This run uses the ASAP7 PDK with modified .lib files. The gates' delay, capacitance and power values were changed, so the results differ from those of the original ASAP7. The other PDK files (.lef, .gds, wire RC) are unchanged.

### config.mk
export PLATFORM = asap7
export DESIGN_NAME = mod_n_stream
export DESIGN_NICKNAME = d
export VERILOG_FILES = /design/src/rtl/mod_n_stream.sv
export SDC_FILE = /design/constraint.sdc
export NUM_CORES = 1
export LEC_CHECK = 0
export BUFFER_PORTS_ARGS = -buffer_cell BUFx2_ASAP7_75t_R
export CAP_MARGIN = 10
export CORE_MARGIN = 0.5
export CORE_UTILIZATION = 35
export CORNER = WC
export CTS_BUF_LIST = BUFx2_ASAP7_75t_R BUFx4_ASAP7_75t_R BUFx8_ASAP7_75t_R
export DETAILED_ROUTE_END_ITERATION = 10
export MAX_ROUTING_LAYER = M5
export SYNTH_ARGS = -nofsm -noshare
export SYNTH_HDL_FRONTEND = slang
export SYNTH_SLANG_ARGS = --single-unit
export WC_NLDM_LIB_FILES = /design/modified/asap7sc7p5t_AO_RVT_SS_nldm_211120.lib /design/modified/asap7sc7p5t_INVBUF_RVT_SS_nldm_220122.lib /design/modified/asap7sc7p5t_OA_RVT_SS_nldm_211120.lib /design/modified/asap7sc7p5t_SIMPLE_RVT_SS_nldm_211120.lib /design/modified/asap7sc7p5t_SEQ_RVT_SS_nldm_220123.lib
### constraint.sdc
# times in ps, capacitances in fF
create_clock -name clk -period 590 [get_ports clk]
set_clock_uncertainty 20 [all_clocks]
set_input_delay 59 -clock clk [delete_from_list [all_inputs] [get_ports clk]]
set_output_delay 59 -clock clk [all_outputs]
set_load 0.5 [all_outputs]
### src/rtl/mod_n_stream.sv
// Serial MSB-first divisibility tester: tracks the running remainder of a framed
// bit stream modulo DIVISOR and reports the verdict and length of each completed frame.
module mod_n_stream #(
    parameter int DIVISOR = 3,
    parameter int CNT_W   = 16,
    localparam int REM_W  = ($clog2(DIVISOR) > 1) ? $clog2(DIVISOR) : 1
) (
    input  logic             clk,
    input  logic             reset,
    input  logic             valid_i,
    input  logic             x_i,
    input  logic             sof_i,
    input  logic             eof_i,
    output logic             div_o,
    output logic [REM_W-1:0] rem_o,
    output logic             busy_o,
    output logic             done_o,
    output logic             result_o,
    output logic [CNT_W-1:0] len_o
);
    typedef enum logic {IDLE, ACTIVE} state_t;

    localparam logic [REM_W:0]   DIV_L   = (REM_W+1)'(DIVISOR);
    localparam logic [CNT_W-1:0] CNT_MAX = '1;

    state_t             state_q, state_d;
    logic [REM_W-1:0]   rem_q, rem_d;
    logic [CNT_W-1:0]   cnt_q, cnt_d;
    logic               done_q, done_d;
    logic               result_q, result_d;
    logic [CNT_W-1:0]   len_q, len_d;

    logic               accept;
    logic [REM_W-1:0]   base;
    logic [REM_W:0]     sum;
    logic [REM_W-1:0]   rem_next;
    logic [CNT_W-1:0]   cnt_next;

    // base < DIVISOR, so 2*base+x < 2*DIVISOR and one conditional subtract reduces it.
    always_comb begin
        accept   = valid_i && ((state_q == ACTIVE) || sof_i);
        base     = sof_i ? '0 : rem_q;
        sum      = {base, x_i};
        rem_next = (sum >= DIV_L) ? REM_W'(sum - DIV_L) : REM_W'(sum);
        if (sof_i)
            cnt_next = CNT_W'(1);
        else if (cnt_q == CNT_MAX)
            cnt_next = cnt_q;
        else
            cnt_next = cnt_q + CNT_W'(1);
    end

    always_comb begin
        state_d  = state_q;
        rem_d    = rem_q;
        cnt_d    = cnt_q;
        done_d   = 1'b0;
        result_d = result_q;
        len_d    = len_q;
        if (accept) begin
            rem_d = rem_next;
            cnt_d = cnt_next;
            if (eof_i) begin
                state_d  = IDLE;
                done_d   = 1'b1;
                result_d = (rem_next == '0);
                len_d    = cnt_next;
            end else begin
                state_d = ACTIVE;
            end
        end
    end

    always_ff @(posedge clk) begin
        if (reset) begin
            state_q  <= IDLE;
            rem_q    <= '0;
            cnt_q    <= '0;
            done_q   <= 1'b0;
            result_q <= 1'b0;
            len_q    <= '0;
        end else begin
            state_q  <= state_d;
            rem_q    <= rem_d;
            cnt_q    <= cnt_d;
            done_q   <= done_d;
            result_q <= result_d;
            len_q    <= len_d;
        end
    end

    assign div_o    = accept ? (rem_next == '0) : (rem_q == '0);
    assign rem_o    = rem_q;
    assign busy_o   = (state_q == ACTIVE);
    assign done_o   = done_q;
    assign result_o = result_q;
    assign len_o    = len_q;
endmodule

### asap7_excerpts/config.mk
# From asap7/config.mk (excerpt)
# The design's config.mk overrides what is set with ?=.
export DONT_USE_CELLS          = *x1p*_ASAP7* *xp*_ASAP7*
export DONT_USE_CELLS          += SDF* ICG*
export PLACE_DENSITY ?= 0.60
export MIN_ROUTING_LAYER       ?= M2
export MIN_CLK_ROUTING_LAYER   ?= M4
export MAX_ROUTING_LAYER       ?= M7
### asap7_excerpts/tech.lef
# From asap7/lef/asap7_tech_1x_201209.lef (excerpt)
LAYER M1
  TYPE ROUTING ;
  DIRECTION VERTICAL ;
  PITCH 0.036 ;
  WIDTH 0.018 ;
END M1
LAYER M2
  TYPE ROUTING ;
  DIRECTION HORIZONTAL ;
  WIDTH 0.018 ;
  PITCH 0.045 0.036 ;
END M2
LAYER M3
  TYPE ROUTING ;
  DIRECTION VERTICAL ;
  PITCH 0.036 ;
  WIDTH 0.018 ;
END M3
LAYER M4
  TYPE ROUTING ;
  DIRECTION HORIZONTAL ;
  PITCH 0.048 ;
  WIDTH 0.024 ;
END M4
LAYER M5
  TYPE ROUTING ;
  DIRECTION VERTICAL ;
  PITCH 0.048 ;
  WIDTH 0.024 ;
END M5
LAYER M6
  TYPE ROUTING ;
  DIRECTION HORIZONTAL ;
  PITCH 0.064 ;
  WIDTH 0.032 ;
END M6
LAYER M7
  TYPE ROUTING ;
  DIRECTION VERTICAL ;
  PITCH 0.064 ;
  WIDTH 0.032 ;
  TYPE ROUTING ;
  DIRECTION VERTICAL ;
END M7
# From asap7/lef/asap7sc7p5t_28_R_1x_220121a.lef (excerpt)
SITE asap7sc7p5t
  CLASS CORE ;
  SIZE 0.054 BY 0.270 ;
END asap7sc7p5t
### asap7_excerpts/setRC.tcl
# From asap7/setRC.tcl (excerpt)
# kohm/um and fF/um, for estimates until the routed wires are extracted.
set_layer_rc -layer M2 -resistance 4.62311E-02 -capacitance 1.84542E-01
set_layer_rc -layer M3 -resistance 3.63251E-02 -capacitance 1.53955E-01
set_layer_rc -layer M4 -resistance 2.03083E-02 -capacitance 1.89434E-01
set_layer_rc -layer M5 -resistance 1.93005E-02 -capacitance 1.71593E-01
set_layer_rc -layer M6 -resistance 1.18619E-02 -capacitance 1.76146E-01
set_layer_rc -layer M7 -resistance 1.25311E-02 -capacitance 1.47030E-01
set_wire_rc -signal -resistance 3.23151E-02 -capacitance 1.73323E-01
set_wire_rc -clock -resistance 5.13971E-02 -capacitance 1.44549E-01
### asap7_excerpts/modified/cells.lib
/* Modified .lib (not the original ASAP7 values) */
/* An excerpt, not the whole library; the values are the modified ones that the flow read. It holds,
   for a selection of cell families, the type with the most instances after synthesis of the first
   run. It also covers part of the worst setup path after synthesis of the first run. Delay tables
   are given for some arcs of that path, cut to the rows and columns near its slews and loads. The
   other tables are samples, cut to their first index points. Units and nominal conditions, the same
   in each file, are given once. Everything else is left out. */
/* /design/modified/asap7sc7p5t_AO_RVT_SS_nldm_211120.lib (modified) */
library (asap7sc7p5t_AO_RVT_SS_nldm_211120) {
  delay_model : table_lookup;
  capacitive_load_unit (1,ff);
  leakage_power_unit : "1pW";
  time_unit : "1ps";
  voltage_unit : "1V";
  nom_voltage : 0.63;
  lu_table_template (delay_template_7x7_x1) {
    variable_1 : input_net_transition;
    variable_2 : total_output_net_capacitance;
  }
  cell (AO21x1_ASAP7_75t_R) {
    area : 0.08748;
    leakage_power () {
      value : 2042.33;
    }
    pin (Y) {
      direction : output;
      function : "(A1 * A2) + (B)";
      timing () {
        related_pin : "A1";
        timing_sense : positive_unate;
        timing_type : combinational;
        cell_rise (delay_template_7x7_x1) {
          index_1 ("5, 10");
          index_2 ("0.72, 1.44, 2.88");
          values ( \
            "31.8895, 38.6754, 51.1776", \
            "33.5214, 40.3113, 52.8117" \
          );
        }
      }
    }
    pin (A1) {
      direction : input;
      capacitance : 0.391025;
      rise_capacitance : 0.391025;
      fall_capacitance : 0.385366;
    }
    pin (A2) {
      direction : input;
      capacitance : 0.401472;
      rise_capacitance : 0.401291;
      fall_capacitance : 0.401472;
    }
    pin (B) {
      direction : input;
      capacitance : 0.402147;
      rise_capacitance : 0.399259;
      fall_capacitance : 0.402147;
    }
  }
}
/* /design/modified/asap7sc7p5t_INVBUF_RVT_SS_nldm_220122.lib (modified) */
library (asap7sc7p5t_INVBUF_RVT_SS_nldm_211120) {
  lu_table_template (delay_template_7x7_x1) {
    variable_1 : input_net_transition;
    variable_2 : total_output_net_capacitance;
  }
  cell (BUFx2_ASAP7_75t_R) {
    area : 0.0729;
    leakage_power () {
      value : 1735.03;
    }
    pin (Y) {
      direction : output;
      function : "A";
    }
    pin (A) {
      direction : input;
      capacitance : 0.491305;
      rise_capacitance : 0.491305;
      fall_capacitance : 0.491184;
    }
  }
  cell (BUFx3_ASAP7_75t_R) {
    area : 0.08748;
    pin (Y) {
      direction : output;
      function : "A";
      timing () {
        related_pin : "A";
        timing_sense : positive_unate;
        timing_type : combinational;
        cell_fall (delay_template_7x7_x1) {
          index_1 ("20, 40");
          index_2 ("2.88, 5.76");
          values ( \
            "31.8025, 37.1739", \
            "38.3831, 43.7748" \
          );
        }
      }
    }
    pin (A) {
      direction : input;
      capacitance : 0.570076;
      rise_capacitance : 0.570026;
      fall_capacitance : 0.570076;
    }
  }
  cell (INVx1_ASAP7_75t_R) {
    area : 0.04374;
    leakage_power () {
      value : 933.449;
    }
    pin (Y) {
      direction : output;
      function : "!A";
      timing () {
        related_pin : "A";
        timing_sense : negative_unate;
        timing_type : combinational;
        cell_rise (delay_template_7x7_x1) {
          index_1 ("5, 10, 20");
          index_2 ("0.72, 1.44, 2.88");
          values ( \
            "12.7181, 18.7178, 30.5647", \
            "14.983, 21.0241, 32.8846", \
            "19.4688, 25.6369, 37.524" \
          );
        }
      }
    }
    pin (A) {
      direction : input;
      capacitance : 0.405136;
      rise_capacitance : 0.405136;
      fall_capacitance : 0.404678;
    }
  }
}
/* /design/modified/asap7sc7p5t_OA_RVT_SS_nldm_211120.lib (modified) */
library (asap7sc7p5t_OA_RVT_SS_nldm_211120) {
  lu_table_template (delay_template_7x7_x1) {
    variable_1 : input_net_transition;
    variable_2 : total_output_net_capacitance;
  }
  power_lut_template (power_template_7x7_x1) {
    variable_1 : input_transition_time;
    variable_2 : total_output_net_capacitance;
  }
  cell (OAI22x1_ASAP7_75t_R) {
    area : 0.1458;
    leakage_power () {
      value : 1782.76;
    }
    pin (Y) {
      direction : output;
      function : "(!A1 * !A2) + (!B1 * !B2)";
      timing () {
        related_pin : "A1";
        timing_sense : negative_unate;
        timing_type : combinational;
        cell_rise (delay_template_7x7_x1) {
          index_1 ("5, 10, 20");
          index_2 ("0.72, 1.44, 2.88");
          values ( \
            "20.2335, 26.4949, 38.7586", \
            "21.8013, 28.1308, 40.4856", \
            "24.8936, 31.1922, 43.6739" \
          );
        }
      }
      internal_power () {
        related_pin : "B2";
        when : "(!A1 * A2 * !B1)";
        rise_power (power_template_7x7_x1) {
          index_1 ("5, 10, 20");
          index_2 ("0.72, 1.44");
          values ( \
            "0.382348, 0.38356", \
            "0.377686, 0.378305", \
            "0.373788, 0.372467" \
          );
        }
      }
    }
    pin (A1) {
      direction : input;
      capacitance : 0.877872;
      rise_capacitance : 0.870863;
      fall_capacitance : 0.877872;
    }
    pin (A2) {
      direction : input;
      capacitance : 1.00106;
      rise_capacitance : 1.00106;
      fall_capacitance : 0.999274;
    }
    pin (B1) {
      direction : input;
      capacitance : 0.801155;
      rise_capacitance : 0.801155;
      fall_capacitance : 0.798923;
    }
    pin (B2) {
      direction : input;
      capacitance : 0.924238;
      rise_capacitance : 0.924238;
      fall_capacitance : 0.914413;
    }
  }
}
/* /design/modified/asap7sc7p5t_SIMPLE_RVT_SS_nldm_211120.lib (modified) */
library (asap7sc7p5t_SIMPLE_RVT_SS_nldm_211120) {
  lu_table_template (delay_template_7x7_x1) {
    variable_1 : input_net_transition;
    variable_2 : total_output_net_capacitance;
  }
  power_lut_template (power_template_7x7_x1) {
    variable_1 : input_transition_time;
    variable_2 : total_output_net_capacitance;
  }
  cell (AND2x2_ASAP7_75t_R) {
    area : 0.08748;
    leakage_power () {
      value : 1784.18;
    }
    pin (Y) {
      direction : output;
      function : "(A * B)";
      timing () {
        related_pin : "A";
        timing_sense : positive_unate;
        timing_type : combinational;
        cell_rise (delay_template_7x7_x1) {
          index_1 ("5, 10");
          index_2 ("1.44, 2.88, 5.76");
          values ( \
            "26.3484, 31.6315, 40.9367", \
            "27.6761, 32.9567, 42.2684" \
          );
        }
      }
    }
    pin (A) {
      direction : input;
      capacitance : 0.420646;
      rise_capacitance : 0.420646;
      fall_capacitance : 0.410925;
    }
    pin (B) {
      direction : input;
      capacitance : 0.460965;
      rise_capacitance : 0.460495;
      fall_capacitance : 0.460965;
    }
  }
  cell (NAND2x1_ASAP7_75t_R) {
    area : 0.08748;
    leakage_power () {
      value : 785.323;
    }
    pin (Y) {
      direction : output;
      function : "(!A) + (!B)";
    }
    pin (A) {
      direction : input;
      capacitance : 0.721421;
      rise_capacitance : 0.721421;
      fall_capacitance : 0.696088;
    }
    pin (B) {
      direction : input;
      capacitance : 0.721066;
      rise_capacitance : 0.720995;
      fall_capacitance : 0.721066;
    }
  }
  cell (NAND3x1_ASAP7_75t_R) {
    area : 0.16038;
    pin (Y) {
      direction : output;
      function : "(!A) + (!B) + (!C)";
      timing () {
        related_pin : "B";
        timing_sense : negative_unate;
        timing_type : combinational;
        cell_rise (delay_template_7x7_x1) {
          index_1 ("20, 40");
          index_2 ("0.72, 1.44, 2.88");
          values ( \
            "24.1781, 29.3475, 39.5232", \
            "31.6828, 37.141, 47.1442" \
          );
        }
      }
    }
    pin (A) {
      direction : input;
      capacitance : 0.940134;
      rise_capacitance : 0.939276;
      fall_capacitance : 0.940134;
    }
    pin (B) {
      direction : input;
      capacitance : 0.913466;
      rise_capacitance : 0.913466;
      fall_capacitance : 0.879263;
    }
    pin (C) {
      direction : input;
      capacitance : 0.873038;
      rise_capacitance : 0.873038;
      fall_capacitance : 0.832135;
    }
  }
  cell (NOR2x1_ASAP7_75t_R) {
    area : 0.08748;
    leakage_power () {
      value : 1163.18;
    }
    pin (Y) {
      direction : output;
      function : "(!A * !B)";
      timing () {
        related_pin : "A";
        timing_sense : negative_unate;
        timing_type : combinational;
        cell_rise (delay_template_7x7_x1) {
          index_1 ("5, 10");
          index_2 ("0.72, 1.44, 2.88");
          values ( \
            "18.407, 24.5451, 36.6874", \
            "20.5614, 26.745, 38.9372" \
          );
        }
      }
    }
    pin (A) {
      direction : input;
      capacitance : 0.742762;
      rise_capacitance : 0.721343;
      fall_capacitance : 0.742762;
    }
    pin (B) {
      direction : input;
      capacitance : 0.754967;
      rise_capacitance : 0.754967;
      fall_capacitance : 0.753605;
    }
  }
  cell (OR3x1_ASAP7_75t_R) {
    area : 0.08748;
    leakage_power () {
      value : 841.218;
    }
    pin (Y) {
      direction : output;
      function : "(A) + (B) + (C)";
      timing () {
        related_pin : "B";
        timing_sense : positive_unate;
        timing_type : combinational;
        cell_fall (delay_template_7x7_x1) {
          index_1 ("20, 40");
          index_2 ("0.72, 1.44");
          values ( \
            "67.5167, 75.6863", \
            "73.9583, 82.1495" \
          );
        }
      }
      internal_power () {
        related_pin : "C";
        rise_power (power_template_7x7_x1) {
          index_1 ("5, 10, 20");
          index_2 ("0.72, 1.44");
          values ( \
            "0.0905602, 0.0938084", \
            "0.0887501, 0.0919993", \
            "0.084311, 0.0870459" \
          );
        }
      }
    }
    pin (A) {
      direction : input;
      capacitance : 0.505245;
      rise_capacitance : 0.505245;
      fall_capacitance : 0.504564;
    }
    pin (B) {
      direction : input;
      capacitance : 0.470031;
      rise_capacitance : 0.463964;
      fall_capacitance : 0.470031;
    }
    pin (C) {
      direction : input;
      capacitance : 0.47051;
      rise_capacitance : 0.462291;
      fall_capacitance : 0.47051;
    }
  }
  cell (XNOR2x2_ASAP7_75t_R) {
    area : 0.16038;
    leakage_power () {
      value : 2033.58;
    }
    pin (Y) {
      direction : output;
      function : "(A * B) + (!A * !B)";
      timing () {
        related_pin : "A";
        timing_sense : positive_unate;
        timing_type : combinational;
        when : "B";
        cell_rise (delay_template_7x7_x1) {
          index_1 ("5, 10, 20");
          index_2 ("1.44, 2.88, 5.76");
          values ( \
            "45.7608, 54.2059, 68.7977", \
            "47.6599, 56.108, 70.7012", \
            "51.4029, 59.8355, 74.4333" \
          );
        }
      }
    }
    pin (A) {
      direction : input;
      capacitance : 0.667621;
      rise_capacitance : 0.667019;
      fall_capacitance : 0.667621;
    }
    pin (B) {
      direction : input;
      capacitance : 0.635505;
      rise_capacitance : 0.635505;
      fall_capacitance : 0.5725;
    }
  }
}
/* /design/modified/asap7sc7p5t_SEQ_RVT_SS_nldm_220123.lib (modified) */
library (asap7sc7p5t_SEQ_RVT_SS_nldm_220123) {
  lu_table_template (delay_template_7x7) {
    variable_1 : input_net_transition;
    variable_2 : total_output_net_capacitance;
  }
  power_lut_template (passive_power_template_7x1) {
    variable_1 : input_transition_time;
  }
  cell (DFFHQNx1_ASAP7_75t_R) {
    area : 0.2916;
    leakage_power () {
      value : 3809.37;
    }
    pin (QN) {
      direction : output;
      function : "IQN";
      timing () {
        related_pin : "CLK";
        timing_sense : non_unate;
        timing_type : rising_edge;
        cell_fall (delay_template_7x7) {
          index_1 ("5, 10");
          index_2 ("2.88, 5.76");
          values ( \
            "113.815, 137.805", \
            "116.11, 140.107" \
          );
        }
      }
    }
    pin (CLK) {
      direction : input;
      capacitance : 0.303714;
      rise_capacitance : 0.303666;
      fall_capacitance : 0.303714;
      internal_power () {
        when : "(!D * !QN)";
        fall_power (passive_power_template_7x1) {
          index_1 ("5, 10, 20");
          values ( \
            "0.410685, 0.408771, 0.405043" \
          );
        }
      }
    }
    pin (D) {
      direction : input;
      capacitance : 0.356814;
      rise_capacitance : 0.356814;
      fall_capacitance : 0.352687;
    }
    ff (IQN,IQNN) {
      clocked_on : "CLK";
      next_state : "!D";
    }
  }
}
# results with the modified .lib
After elaboration in Yosys (flattened, before gate mapping). Cells that the tools add are included.

Eq/ne operators: 1. Bitwise operators: 1. Reduce and logical (&&, ||, !) cells: 6. Order comparisons: 1. Add/subtract/negate cells: 2. Muxes and demuxes: 7.

Operator list (number): 16-bit two-way mux (2); 16-bit by 1-bit adder with 16-bit output, second input constant (1); 16-bit == test, second input constant (1); 2-bit logical NOT (2); 2-bit two-way mux (2); 3-bit by 2-bit greater-or-equal comparator with 1-bit output, second input constant (1); 1-bit two-way mux (3); 2-bit AND reduction (1); 2-bit OR reduction (1); 2-bit subtractor, second input constant (1); 1-bit logical AND (1); 1-bit logical OR (1); 1-bit NOT (1).

Word-level logic and storage cells: 24. Bits of input ports: 6. Register bits: 37.

Longest topological paths before layout. Gate-level depths: netlist of the first run.

Word-level depth: 5. Gate-level depth with buffers: 8. Depth with buffers taken out: 5.

Least setup slack after synthesis of the first run. Ideal clock, no wire load.

Path type: register to register. Start: reg cnt_q[4]. End: reg cnt_q[13]. Data required time: 532.3 ps. Data arrival time: 548.0 ps. Library setup time: 37.7 ps. Buffers on the path: 1. Stages on the path, launching flop included: 7. Setup slack: -15.7 ps. Path through: DFFHQNx1 -> OR4x1 -> OR3x2 -> OR2x2 -> BUFx3 -> OR3x1 -> NAND3x1.

Longest elaborated chain between the ends: 3. Elaborated cells between the ends (all ways): 4. Classes of those cells: add/sub (1); eq/ne (1); mux (2).

RTL lines: start: declaration (line 28) `logic [CNT_W-1:0] cnt_q, cnt_d;`; start signal: assignment (line 85) `cnt_q <= cnt_d;`; 16-bit by 1-bit adder with 16-bit output or 16-bit == test (tied branches) (line 50, 47); 16-bit two-way mux * (line 47) `else if (cnt_q == CNT_MAX)`; 16-bit two-way mux * (line 45) `if (sof_i)`.

Mark *: on every way between the ends. The rest lies on a longest branch, timed or not. A chain may end at the register's enable or synchronous reset.

Final worst setup path of the first run.
Start: reg cnt_q[2]. End: reg cnt_q[14].

Same word-level chain as after synthesis.

Cells and area after synthesis of the first run, for the excerpt's cell types.
Cells by type: DFFHQNx1 (number 37, area 10.789 um^2); INVx1 (number 32, area 1.400 um^2); BUFx2 (number 22, area 1.604 um^2); OR3x1 (number 20, area 1.750 um^2); AO21x1 (number 16, area 1.400 um^2); OAI22x1 (number 15, area 2.187 um^2); NOR2x1 (number 8, area 0.700 um^2); XNOR2x2 (number 4, area 0.642 um^2); AND2x2 (number 3, area 0.262 um^2); NAND2x1 (number 3, area 0.262 um^2); BUFx3 (number 2, area 0.175 um^2); NAND3x1 (number 1, area 0.160 um^2); types not in the excerpt (18) (number 64, area 7.509 um^2); all cells (number 227, area 28.839 um^2).

Slew, load and delay along the worst setup path after synthesis of the first run. Ideal clock, no wire load.

Path type: register to register. Clock arrival at the launching flip-flop: 0.0 ps.

Arcs: DFFHQNx1 (arc CLK to QN, edge in and out rise to fall, input transition 0.0 ps, output load 3.46 fF, arc delay 116.3 ps); OR4x1 (arc D to Y, edge in and out fall to fall, input transition 76.0 ps, output load 2.12 fF, arc delay 116.9 ps); OR3x2 (arc B to Y, edge in and out fall to fall, input transition 55.9 ps, output load 3.82 fF, arc delay 109.3 ps); OR2x2 (arc B to Y, edge in and out fall to fall, input transition 53.0 ps, output load 1.24 fF, arc delay 70.3 ps); BUFx3 (arc A to Y, edge in and out fall to fall, input transition 26.5 ps, output load 5.55 fF, arc delay 38.9 ps); OR3x1 (arc B to Y, edge in and out fall to fall, input transition 24.6 ps, output load 0.88 fF, arc delay 70.8 ps); NAND3x1 (arc B to Y, edge in and out fall to rise, input transition 30.4 ps, output load 0.36 fF, arc delay 25.4 ps).

Data arrival time: 548.0 ps. Data required time: 532.3 ps. Setup slack: -15.7 ps.

# results with the modified .lib
==> results of run 1 <==
## cell usage in the layout (no fill, tap or decap)
master                 n
NOR2x1_ASAP7_75t_R     8
AO21x1_ASAP7_75t_R    15
AO21x2_ASAP7_75t_R     1
BUFx2_ASAP7_75t_R     32
AND4x1_ASAP7_75t_R     1
OAI21x1_ASAP7_75t_R   10
OR3x2_ASAP7_75t_R      1
AND2x2_ASAP7_75t_R     3
NAND2x1_ASAP7_75t_R    3
OR2x2_ASAP7_75t_R      6
OAI22x1_ASAP7_75t_R   15
AOI211x1_ASAP7_75t_R   1
AOI22x1_ASAP7_75t_R    1
OR3x1_ASAP7_75t_R     20
NAND3x1_ASAP7_75t_R    1
OA31x2_ASAP7_75t_R     1
OA211x2_ASAP7_75t_R    7
OR4x1_ASAP7_75t_R      6
INVx1_ASAP7_75t_R     33
NOR2x2_ASAP7_75t_R     1
OA22x2_ASAP7_75t_R     1
DFFHQNx1_ASAP7_75t_R  37
NOR3x1_ASAP7_75t_R     2
AO221x1_ASAP7_75t_R    2
BUFx3_ASAP7_75t_R     23
XNOR2x2_ASAP7_75t_R    4
XOR2x2_ASAP7_75t_R     2
AO32x1_ASAP7_75t_R     1
BUFx4_ASAP7_75t_R      1
AOI21x1_ASAP7_75t_R    8
BUFx6f_ASAP7_75t_R     1
OA21x2_ASAP7_75t_R    12
## final timing paths
check	cells past startpoint	endpoint	start
min reg2reg	1	len_o[8]	len_o[8]
max reg2reg	6	cnt_q[14]	cnt_q[2]
min	2	cnt_q[10]	reset
max	6	cnt_q[14]	cnt_q[2]
## cell usage after synthesis
master	count	area share
AND2x2_ASAP7_75t_R	3	0.0091
AND4x1_ASAP7_75t_R	1	0.0035
AO21x1_ASAP7_75t_R	16	0.049
AO221x1_ASAP7_75t_R	2	0.010
AO32x1_ASAP7_75t_R	1	0.0040
AOI211x1_ASAP7_75t_R	1	0.0061
AOI21x1_ASAP7_75t_R	8	0.032
AOI22x1_ASAP7_75t_R	1	0.0051
BUFx2_ASAP7_75t_R	22	0.056
BUFx3_ASAP7_75t_R	2	0.0061
BUFx6f_ASAP7_75t_R	1	0.0051
DFFHQNx1_ASAP7_75t_R	37	0.37
INVx1_ASAP7_75t_R	32	0.049
NAND2x1_ASAP7_75t_R	3	0.0091
NAND3x1_ASAP7_75t_R	1	0.0056
NOR2x1_ASAP7_75t_R	8	0.024
NOR2x2_ASAP7_75t_R	1	0.0051
NOR3x1_ASAP7_75t_R	2	0.011
OA211x2_ASAP7_75t_R	7	0.028
OA21x2_ASAP7_75t_R	12	0.042
OA22x2_ASAP7_75t_R	1	0.0051
OA31x2_ASAP7_75t_R	1	0.0076
OAI21x1_ASAP7_75t_R	10	0.040
OAI22x1_ASAP7_75t_R	15	0.076
OR2x2_ASAP7_75t_R	6	0.018
OR3x1_ASAP7_75t_R	20	0.061
OR3x2_ASAP7_75t_R	1	0.0035
OR4x1_ASAP7_75t_R	6	0.021
XNOR2x2_ASAP7_75t_R	4	0.022
XOR2x2_ASAP7_75t_R	2	0.011
## worst register-to-register path, stage by stage (launching register included)
cell and delay (ps):
DFFHQNx1_ASAP7_75t_R 109, OR4x1_ASAP7_75t_R 108, BUFx6f_ASAP7_75t_R 43, OR3x1_ASAP7_75t_R 80, OR3x1_ASAP7_75t_R 90, OA21x2_ASAP7_75t_R 57, OA211x2_ASAP7_75t_R 62
## registers in the layout (all words and copies together) (netlist names)
name,cells
busy_o,1
cnt_q,16
done_o,1
len_o,16
rem_o,2
result_o,1
## layer usage
metal / vias up / part of all wire / GRT usage
M1: 833 / - / -
M2: 1115 / 0.45 / 0.1715
M3: 93 / 0.46 / 0.1243
M4: 23 / 0.066 / 0.01911
M5: 0 / 0.020 / 0.01687
M6: 0 / 0 / -
M7: - / 0 / -
## repair_timing
action / in CTS / in global routing
setup endpoints to repair: 0 / 1
setup buffers: 0 / 2
endpoints found under the hold margin: 0 / 0
## logic make-up (layout without fill, tap and decap cells)
kind of cell           Yosys count  in the layout
AND/OR/NAND/NOR                 52             52
buffers and inverters           57             90
AO/OA/AOI/OAI                   75             75
XOR/XNOR                         6              6
flip-flops                      37             37
## final cells by class
class | count | area, µm² | area share
Multi-Input combinational cell | 133 | 14.74 | 0.4401
Sequential cell | 37 | 10.79 | 0.3222
Timing Repair Buffer | 51 | 4.126 | 0.1232
Tap cell | 66 | 1.925 | 0.05747
Inverter | 32 | 1.400 | 0.04179
Clock buffer | 6 | 0.4666 | 0.01393
Clock inverter | 1 | 0.04374 | 0.001306
## metrics by stage
| stage | cell area [µm²] | setup WS (ps) | hold slack, ps | util |
|---|---|---|---|---|
| after global routing | 33.49 | 1.185 | 8.935 | 0.4168 |
| after detailed placement | 32.81 | 15.67 | 75.63 | 0.4083 |
| after CTS | 33.32 | 11.21 | 8.031 | 0.4146 |
| after floorplan | 28.90 | -5.033 | 64.73 | - |
| after global placement | 32.81 | 21.55 | 74.94 | 0.4083 |
| final | 33.49 | 16.43 | 8.492 | 0.4168 |
## report_power, final
part | internal (W) | total, W | switching, W
Combinational | 0.00000458 | 0.0000101 | 0.00000521
Clock | 0.00000768 | 0.0000225 | 0.0000148
Sequential | 0.0000537 | 0.0000543 | 0.000000479
Total | 0.0000660 | 0.0000869 | 0.0000205
==> Implementation_results.wiki, run 1 <==
{| class="wikitable"
! Metric !! Value
|-
| Antenna diode count || 0
|-
| CTS Hold Buffers Added || 0
|-
| Slew @ Worst Pin || 122.4 ps
|-
| Crit path buffers/inverters || 1
|-
| Setup slack on the worst flop-to-flop path || 16 ps
|-
| Length of routed M3 wiring || ~250 µm
|-
| Distinct cells, synth || 30
|-
| Critical Path, Cell by Cell || OR4x1 > BUFx6f > OR3x1 > OR3x1 > OA21x2 > OA211x2
|-
| Port Buffers || 27
|-
| Initial drt markers || 34
|-
| Ports || 28
|-
| Vias || 2064
|-
| Delay of the slowest cell on the worst path || 109 ps
|-
| Cell Pwr Density || 2596 nW/µm²
|-
| Number of rows in the core area || 33
|-
| Worst path top cell family by delay || simple AND/OR/NAND/NOR gates
|-
| Global-route wire length before repair || about 860 µm
|-
| Simple-gate area share of the yosys netlist || 0.1714
|-
| Clock Tree Root || BUFx2_ASAP7_75t_R
|-
| Part of the Yosys area used for sequential elements || 0.3741
|-
| Post-DRT Antenna Nets || 0
|-
| Hold Crit Class || primary input to flip-flop
|-
| Non-filler cells, final || roughly 330
|-
| Startpoint kind of the worst setup timing path || flip-flop
|-
| Power, Total || 0.00008694 W
|-
| TritonCTS sink count || 37
|-
| Number of endpoints with negative hold slack in the final report || 0
|-
| Crit Path Max Fanout || 11
|-
| Total number of yosys warnings || 1
|-
| Final #Nets || 266
|-
| Pre-antenna DRT Iters || 4
|-
| Post-CTS Resized || 0
|-
| Clock H-tree levels || 2
|-
| Area added between synthesis and finish || 16.13%
|-
| Upper clock frequency limit || 1743 MHz
|-
| Total Negative Setup Slacks || 0 ps
|-
| Global route total overflow || 0
|-
| Detail-routed net length per standard cell || around 1.7 µm
|-
| Largest net degree at the start of global routing || 17
|-
| Critical path type || flip-flop to flip-flop
|-
| Adder-cell share of the synthesized area || 0
|-
| Number of global-route vias before repair || ~1800
|-
| M2 WL || 244 µm
|-
| Detail Placement HPWL || 402.9 µm
|-
| Compound-gate portion of the synthesized area || 0.3059
|-
| Final GP Congestion || roughly 0.62
|-
| Post-Synthesis Mean Instance Area || 0.1270 µm²
|-
| Number of inserted filler cells in the final layout || roughly 430
|-
| Crit-path most repeated cell || OR3x1_ASAP7_75t_R
|-
| Wire length on M4 || 36 µm
|-
| Overall routed net length || 542 µm
|-
| Unrepaired setup endpoints after global routing || no
|-
| Final critical-path share of the clock period || 0.9722
|-
| Detailed-route DRC error count || 0
|-
| Final-report max-slew violation count || 0
|-
| Crit path arrival time || 620 ps
|-
| MaxCap Viol Count || 0
|-
| Rel. slew slack || 0.6177
|-
| Result of the run || completed
|-
| Slowest cell on the critical path || DFFHQNx1_ASAP7_75t_R
|-
| Core ar. || 80.35 µm²
|-
| Register clock-pin slew on the reported worst setup and hold paths || ~42 ps
|-
| Initial cell density of the core || 0.3589
|-
| Number of instances in the placed design || 317
|-
| Worst-skew pair later-pin latency || roughly 70 ps
|-
| Die Footprint || between 100 and 150 µm²
|-
| Static power due to leakage || 431.7 nW
|-
| Die boundary height || 10.08 µm
|-
| Synthesis-stage register bit count || 37
|-
| Final setup violation count || 0
|-
| GRT Resource Usage Total || 0.08813
|-
| Fraction of synthesized cell area in xor and xnor cells || 0.03337
|-
| Gate count after technology mapping || 227
|-
| CP endpoint kind || flip-flop
|-
| Fraction of final layout cells with drive strength greater than 1 || 0.3692
|-
| Buffer levels on the longest clock path || 2
|-
| Number of nets produced by synthesis || 233
|-
| Horizontal extent of the die || 10.08 µm
|-
| Via-per-instance ratio || approximately 6.3
|-
| Largest family of logic cells by synthesized area || compound AO/OA/AOI/OAI gates
|-
| Data required, critical path || 636 ps
|-
| Time the worst path needs with I/O delays and setup || 573.6 ps
|-
| Worst ir drop on vdd || 0.6145 mV
|-
| Clock tree from TritonCTS || done
|-
| Total CTS buffers || 5
|-
| Synth Cell Area || about 29 µm²
|}
(Power assumes the default switching activity.)
==> inputs of run 2 (changes only) <==
--- a/config.mk
+++ b/config.mk
@@ -5,13 +5,13 @@
 export SDC_FILE = /design/constraint.sdc
 export NUM_CORES = 1
 export LEC_CHECK = 0
-export BUFFER_PORTS_ARGS = -buffer_cell BUFx2_ASAP7_75t_R
 export CAP_MARGIN = 10
 export CORE_MARGIN = 0.5
 export CORE_UTILIZATION = 35
 export CORNER = WC
 export CTS_BUF_LIST = BUFx2_ASAP7_75t_R BUFx4_ASAP7_75t_R BUFx8_ASAP7_75t_R
 export DETAILED_ROUTE_END_ITERATION = 10
+export DONT_BUFFER_PORTS = 1
 export MAX_ROUTING_LAYER = M5
 export SYNTH_ARGS = -nofsm -noshare
 export SYNTH_HDL_FRONTEND = slang
# results with the modified .lib
==> run 2 against run 1 <==
  * Clock power fell by 2%
  * Hold slack got worse by 3.1 ps
  * Clock-buffer cell count unchanged
  * Largest cell class unchanged
  * Sequential cell count stayed put
  * Critical path type unchanged
  * Combinational power down 9%
  * Worst setup slack worse by 3.0 ps
==> Implementation_results.wiki, run 2 (same netlist as run 1, synthesis figures left out) <==
{| class="wikitable"
! Metric !! Value
|-
| Result of the run || completed
|-
| Die boundary height || 10.08 µm (unchanged)
|-
| CP endpoint kind || flip-flop
|-
| Setup slack on the worst flop-to-flop path || 13 ps (-3 ps)
|-
| Final-report max-slew violation count || 0 (unchanged)
|-
| Port Buffers || 0 (-100%)
|-
| Placement-stage cell area || 30.84 µm² (-6.0%)
|-
| Worst-skew pair later-pin latency || 69 ps (about the same)
|-
| Data required, critical path || 634 ps (-2 ps)
|-
| Sw Pwr || 0.00001944 W (-5.2%)
|-
| Startpoint kind of the worst setup timing path || flip-flop
|-
| Min-delay src || sof_i
|-
| Commonest non-fill, non-tap cells in the layout || DFFHQNx1_ASAP7_75t_R, INVx1_ASAP7_75t_R, BUFx3_ASAP7_75t_R, OR3x1_ASAP7_75t_R
|-
| Crit Path Max Fanout || 4 (-7)
|-
| Final critical-path share of the clock period || 0.9772 (+0.005025)
|-
| Unrepaired setup endpoints after global routing || no
|-
| Reg2reg path depth || 6 (unchanged)
|-
| Hold Crit Class || primary input to flip-flop
|-
| Number of stages on the worst hold path || 3 (+1)
|-
| Clock Tree Root || BUFx2_ASAP7_75t_R
|-
| Initial drt markers || 35 (+2.9%)
|-
| Final GP Congestion || 0.5991 (-3.4%)
|-
| Initial cell density of the core || 0.3589 (unchanged)
|-
| Global-route wire length before repair || 873 µm (+1.6%)
|-
| Clock tree from TritonCTS || done
|-
| Final setup violation count || 0 (unchanged)
|-
| Register clock-pin slew on the reported worst setup and hold paths || 40 ps (-2 ps)
|-
| Most common library cell in the layout ignoring fill and taps || DFFHQNx1_ASAP7_75t_R
|-
| Clock share of power || 0.257 (-0.002)
|-
| Final #Nets || 244 (-8.3%)
|-
| Detail Placement HPWL || 401.7 µm (-0.30%)
|-
| Post-Layout Inst Area || 31.96 µm² (-4.6%)
|-
| Reg-to-reg startpoint || cnt_q[7]
|-
| Detailed-route DRC error count || 0 (unchanged)
|-
| Critical path type || flip-flop to flip-flop
|-
| Overall routed net length || 540 µm (-0.37%)
|-
| Horizontal extent of the die || 10.08 µm (unchanged)
|-
| Most Crowded Layer GR || M2
|-
| Hold-critical path endpoint || cnt_q[13]
|-
| Core ar. || 80.35 µm² (unchanged)
|-
| Number of endpoints with negative hold slack in the final report || 0 (unchanged)
|-
| Area added between synthesis and finish || 10.82%
|-
| Ports || 28 (unchanged)
|-
| Upper clock frequency limit || 1735 MHz (-0.51%)
|-
| Global route total overflow || 0 (unchanged)
|-
| MaxCap Viol Count || 0 (unchanged)
|-
| GR Util M3 || 0.1293 (+0.004995)
|-
| Switching share of total power || 0.2274 (-0.008464)
|-
| Length of routed M3 wiring || 242 µm (-3.2%)
|-
| Static power due to leakage || 392.3 nW (-9.1%)
|-
| Time the worst path needs with I/O delays and setup || 576.5 ps (+2.965 ps)
|-
| M2 Track Usage GR || 0.1677 (-0.003798)
|-
| Die Footprint || 101.5 µm² (unchanged)
|-
| Fraction of final layout cells with drive strength greater than 1 || 0.3109 (-0.05831)
|-
| TritonCTS sink count || 37 (unchanged)
|-
| GRT Resource Usage Total || 0.08934 (+0.001205)
|-
| Global-route track usage on M4 || 0.02154 (+0.002439)
|-
| Rel. slew slack || 0.5811 (-0.03650)
|-
| Pre-antenna DRT Iters || 3 (-1)
|-
| Via-per-instance ratio || 6.490 (+2.5%)
|-
| Cell internal power dissipation || 0.00006568 W (-0.49%)
|-
| Crit path arrival time || 621 ps (about the same)
|-
| Total Negative Setup Slacks || 0 ps (unchanged)
|-
| Post-DRT Antenna Nets || 0 (unchanged)
|-
| Total CTS buffers || 5 (unchanged)
|-
| Seq pwr share || 0.636 (+0.011)
|-
| RR Endpoint || cnt_q[14]
|-
| Portion of total power attributed to combinational logic || 0.107 (-0.009)
|-
| Power, Total || 0.00008551 W (-1.6%)
|-
| Detail-routed net length per standard cell || 1.776 µm (+6.8%)
|-
| Buffer levels on the longest clock path || 2 (unchanged)
|-
| Number of global-route vias before repair || 1865 (+1.6%)
|-
| Cell Pwr Density || 2676 nW/µm² (+3.1%)
|-
| M2 WL || 241 µm (-1.2%)
|-
| Vias || 1973 (-4.4%)
|-
| Number of rows in the core area || 33 (unchanged)
|-
| Wire length on M4 || 43 µm (+19%)
|-
| Antenna diode count || 0 (unchanged)
|-
| Clock H-tree levels || 2 (unchanged)
|-
| Utilization after layout || 0.3978 (-0.01905)
|-
| Slew @ Worst Pin || 134.0 ps (+11.68 ps)
|-
| Worst ir drop on vdd || 0.7892 mV (+28%)
|-
| Largest net degree at the start of global routing || 15 (-2)
|}
## run 2: area by class of cell
type	instances	area [µm²]
Tap cell	66	1.925
Timing Repair Buffer	29	2.508
Multi-Input combinational cell	133	14.83
Inverter	32	1.400
Sequential cell	37	10.79
Clock buffer	6	0.4666
Fill cell	426	48.39
Clock inverter	1	0.04374
## run 2: worst max-delay path by stage
stage / slack [ps] / startpoint / end / cells past startpoint
floorplan: -5 / cnt_q[4] / cnt_q[13] / 6
global placement: 15 / cnt_q[7] / cnt_q[13] / 5
detailed placement: 4 / cnt_q[7] / cnt_q[13] / 5
CTS: 12 / cnt_q[7] / cnt_q[10] / 6
global route: 3 / cnt_q[7] / cnt_q[10] / 6
finish: 13 / cnt_q[7] / cnt_q[14] / 6
## run 2: routing by layer
layer / up-vias / part of all wire
M7: - / 0
M6: 0 / 0
M5: 0 / 0.022
M4: 17 / 0.080
M3: 107 / 0.45
M2: 1060 / 0.45
M1: 789 / -
## run 2: critical path, stage by stage, from the launching register on
cell                  delay, ps
DFFHQNx1_ASAP7_75t_R        129
BUFx3_ASAP7_75t_R            42
OR4x1_ASAP7_75t_R            93
OR3x1_ASAP7_75t_R            82
OR3x1_ASAP7_75t_R            88
OA21x2_ASAP7_75t_R           57
OA211x2_ASAP7_75t_R          62
## run 2: timing repair
action,CTS,global route
gates resized for setup,1,0
endpoints found under the hold margin,10,0
pin swaps,0,3
hold buffers,6,0
setup endpoints to repair,1,1
setup buffers,0,1
## run 2: power groups by stage
stage               Combinational [W]  Sequential (W)   Clock, W
finish                     0.00000917       0.0000544  0.0000220
global route               0.00000966       0.0000544  0.0000242
CTS                        0.00000922       0.0000544  0.0000223
detailed placement         0.00000857       0.0000566          0
global placement           0.00000862       0.0000565          0
floorplan                  0.00000848       0.0000565          0
## run 2: per-stage QoR
stage / instances / hold WS [ps] / setup slack [ps]
6_report: 304 / 5.386 / 13.46
3_3_place_gp: 290 / 30.09 / 14.84
5_1_grt: 304 / 1.707 / 2.821
2_1_floorplan: 227 / 64.73 / -5.033
4_1_cts: 303 / 5.029 / 12.24
3_5_place_dp: 290 / 29.99 / 4.134
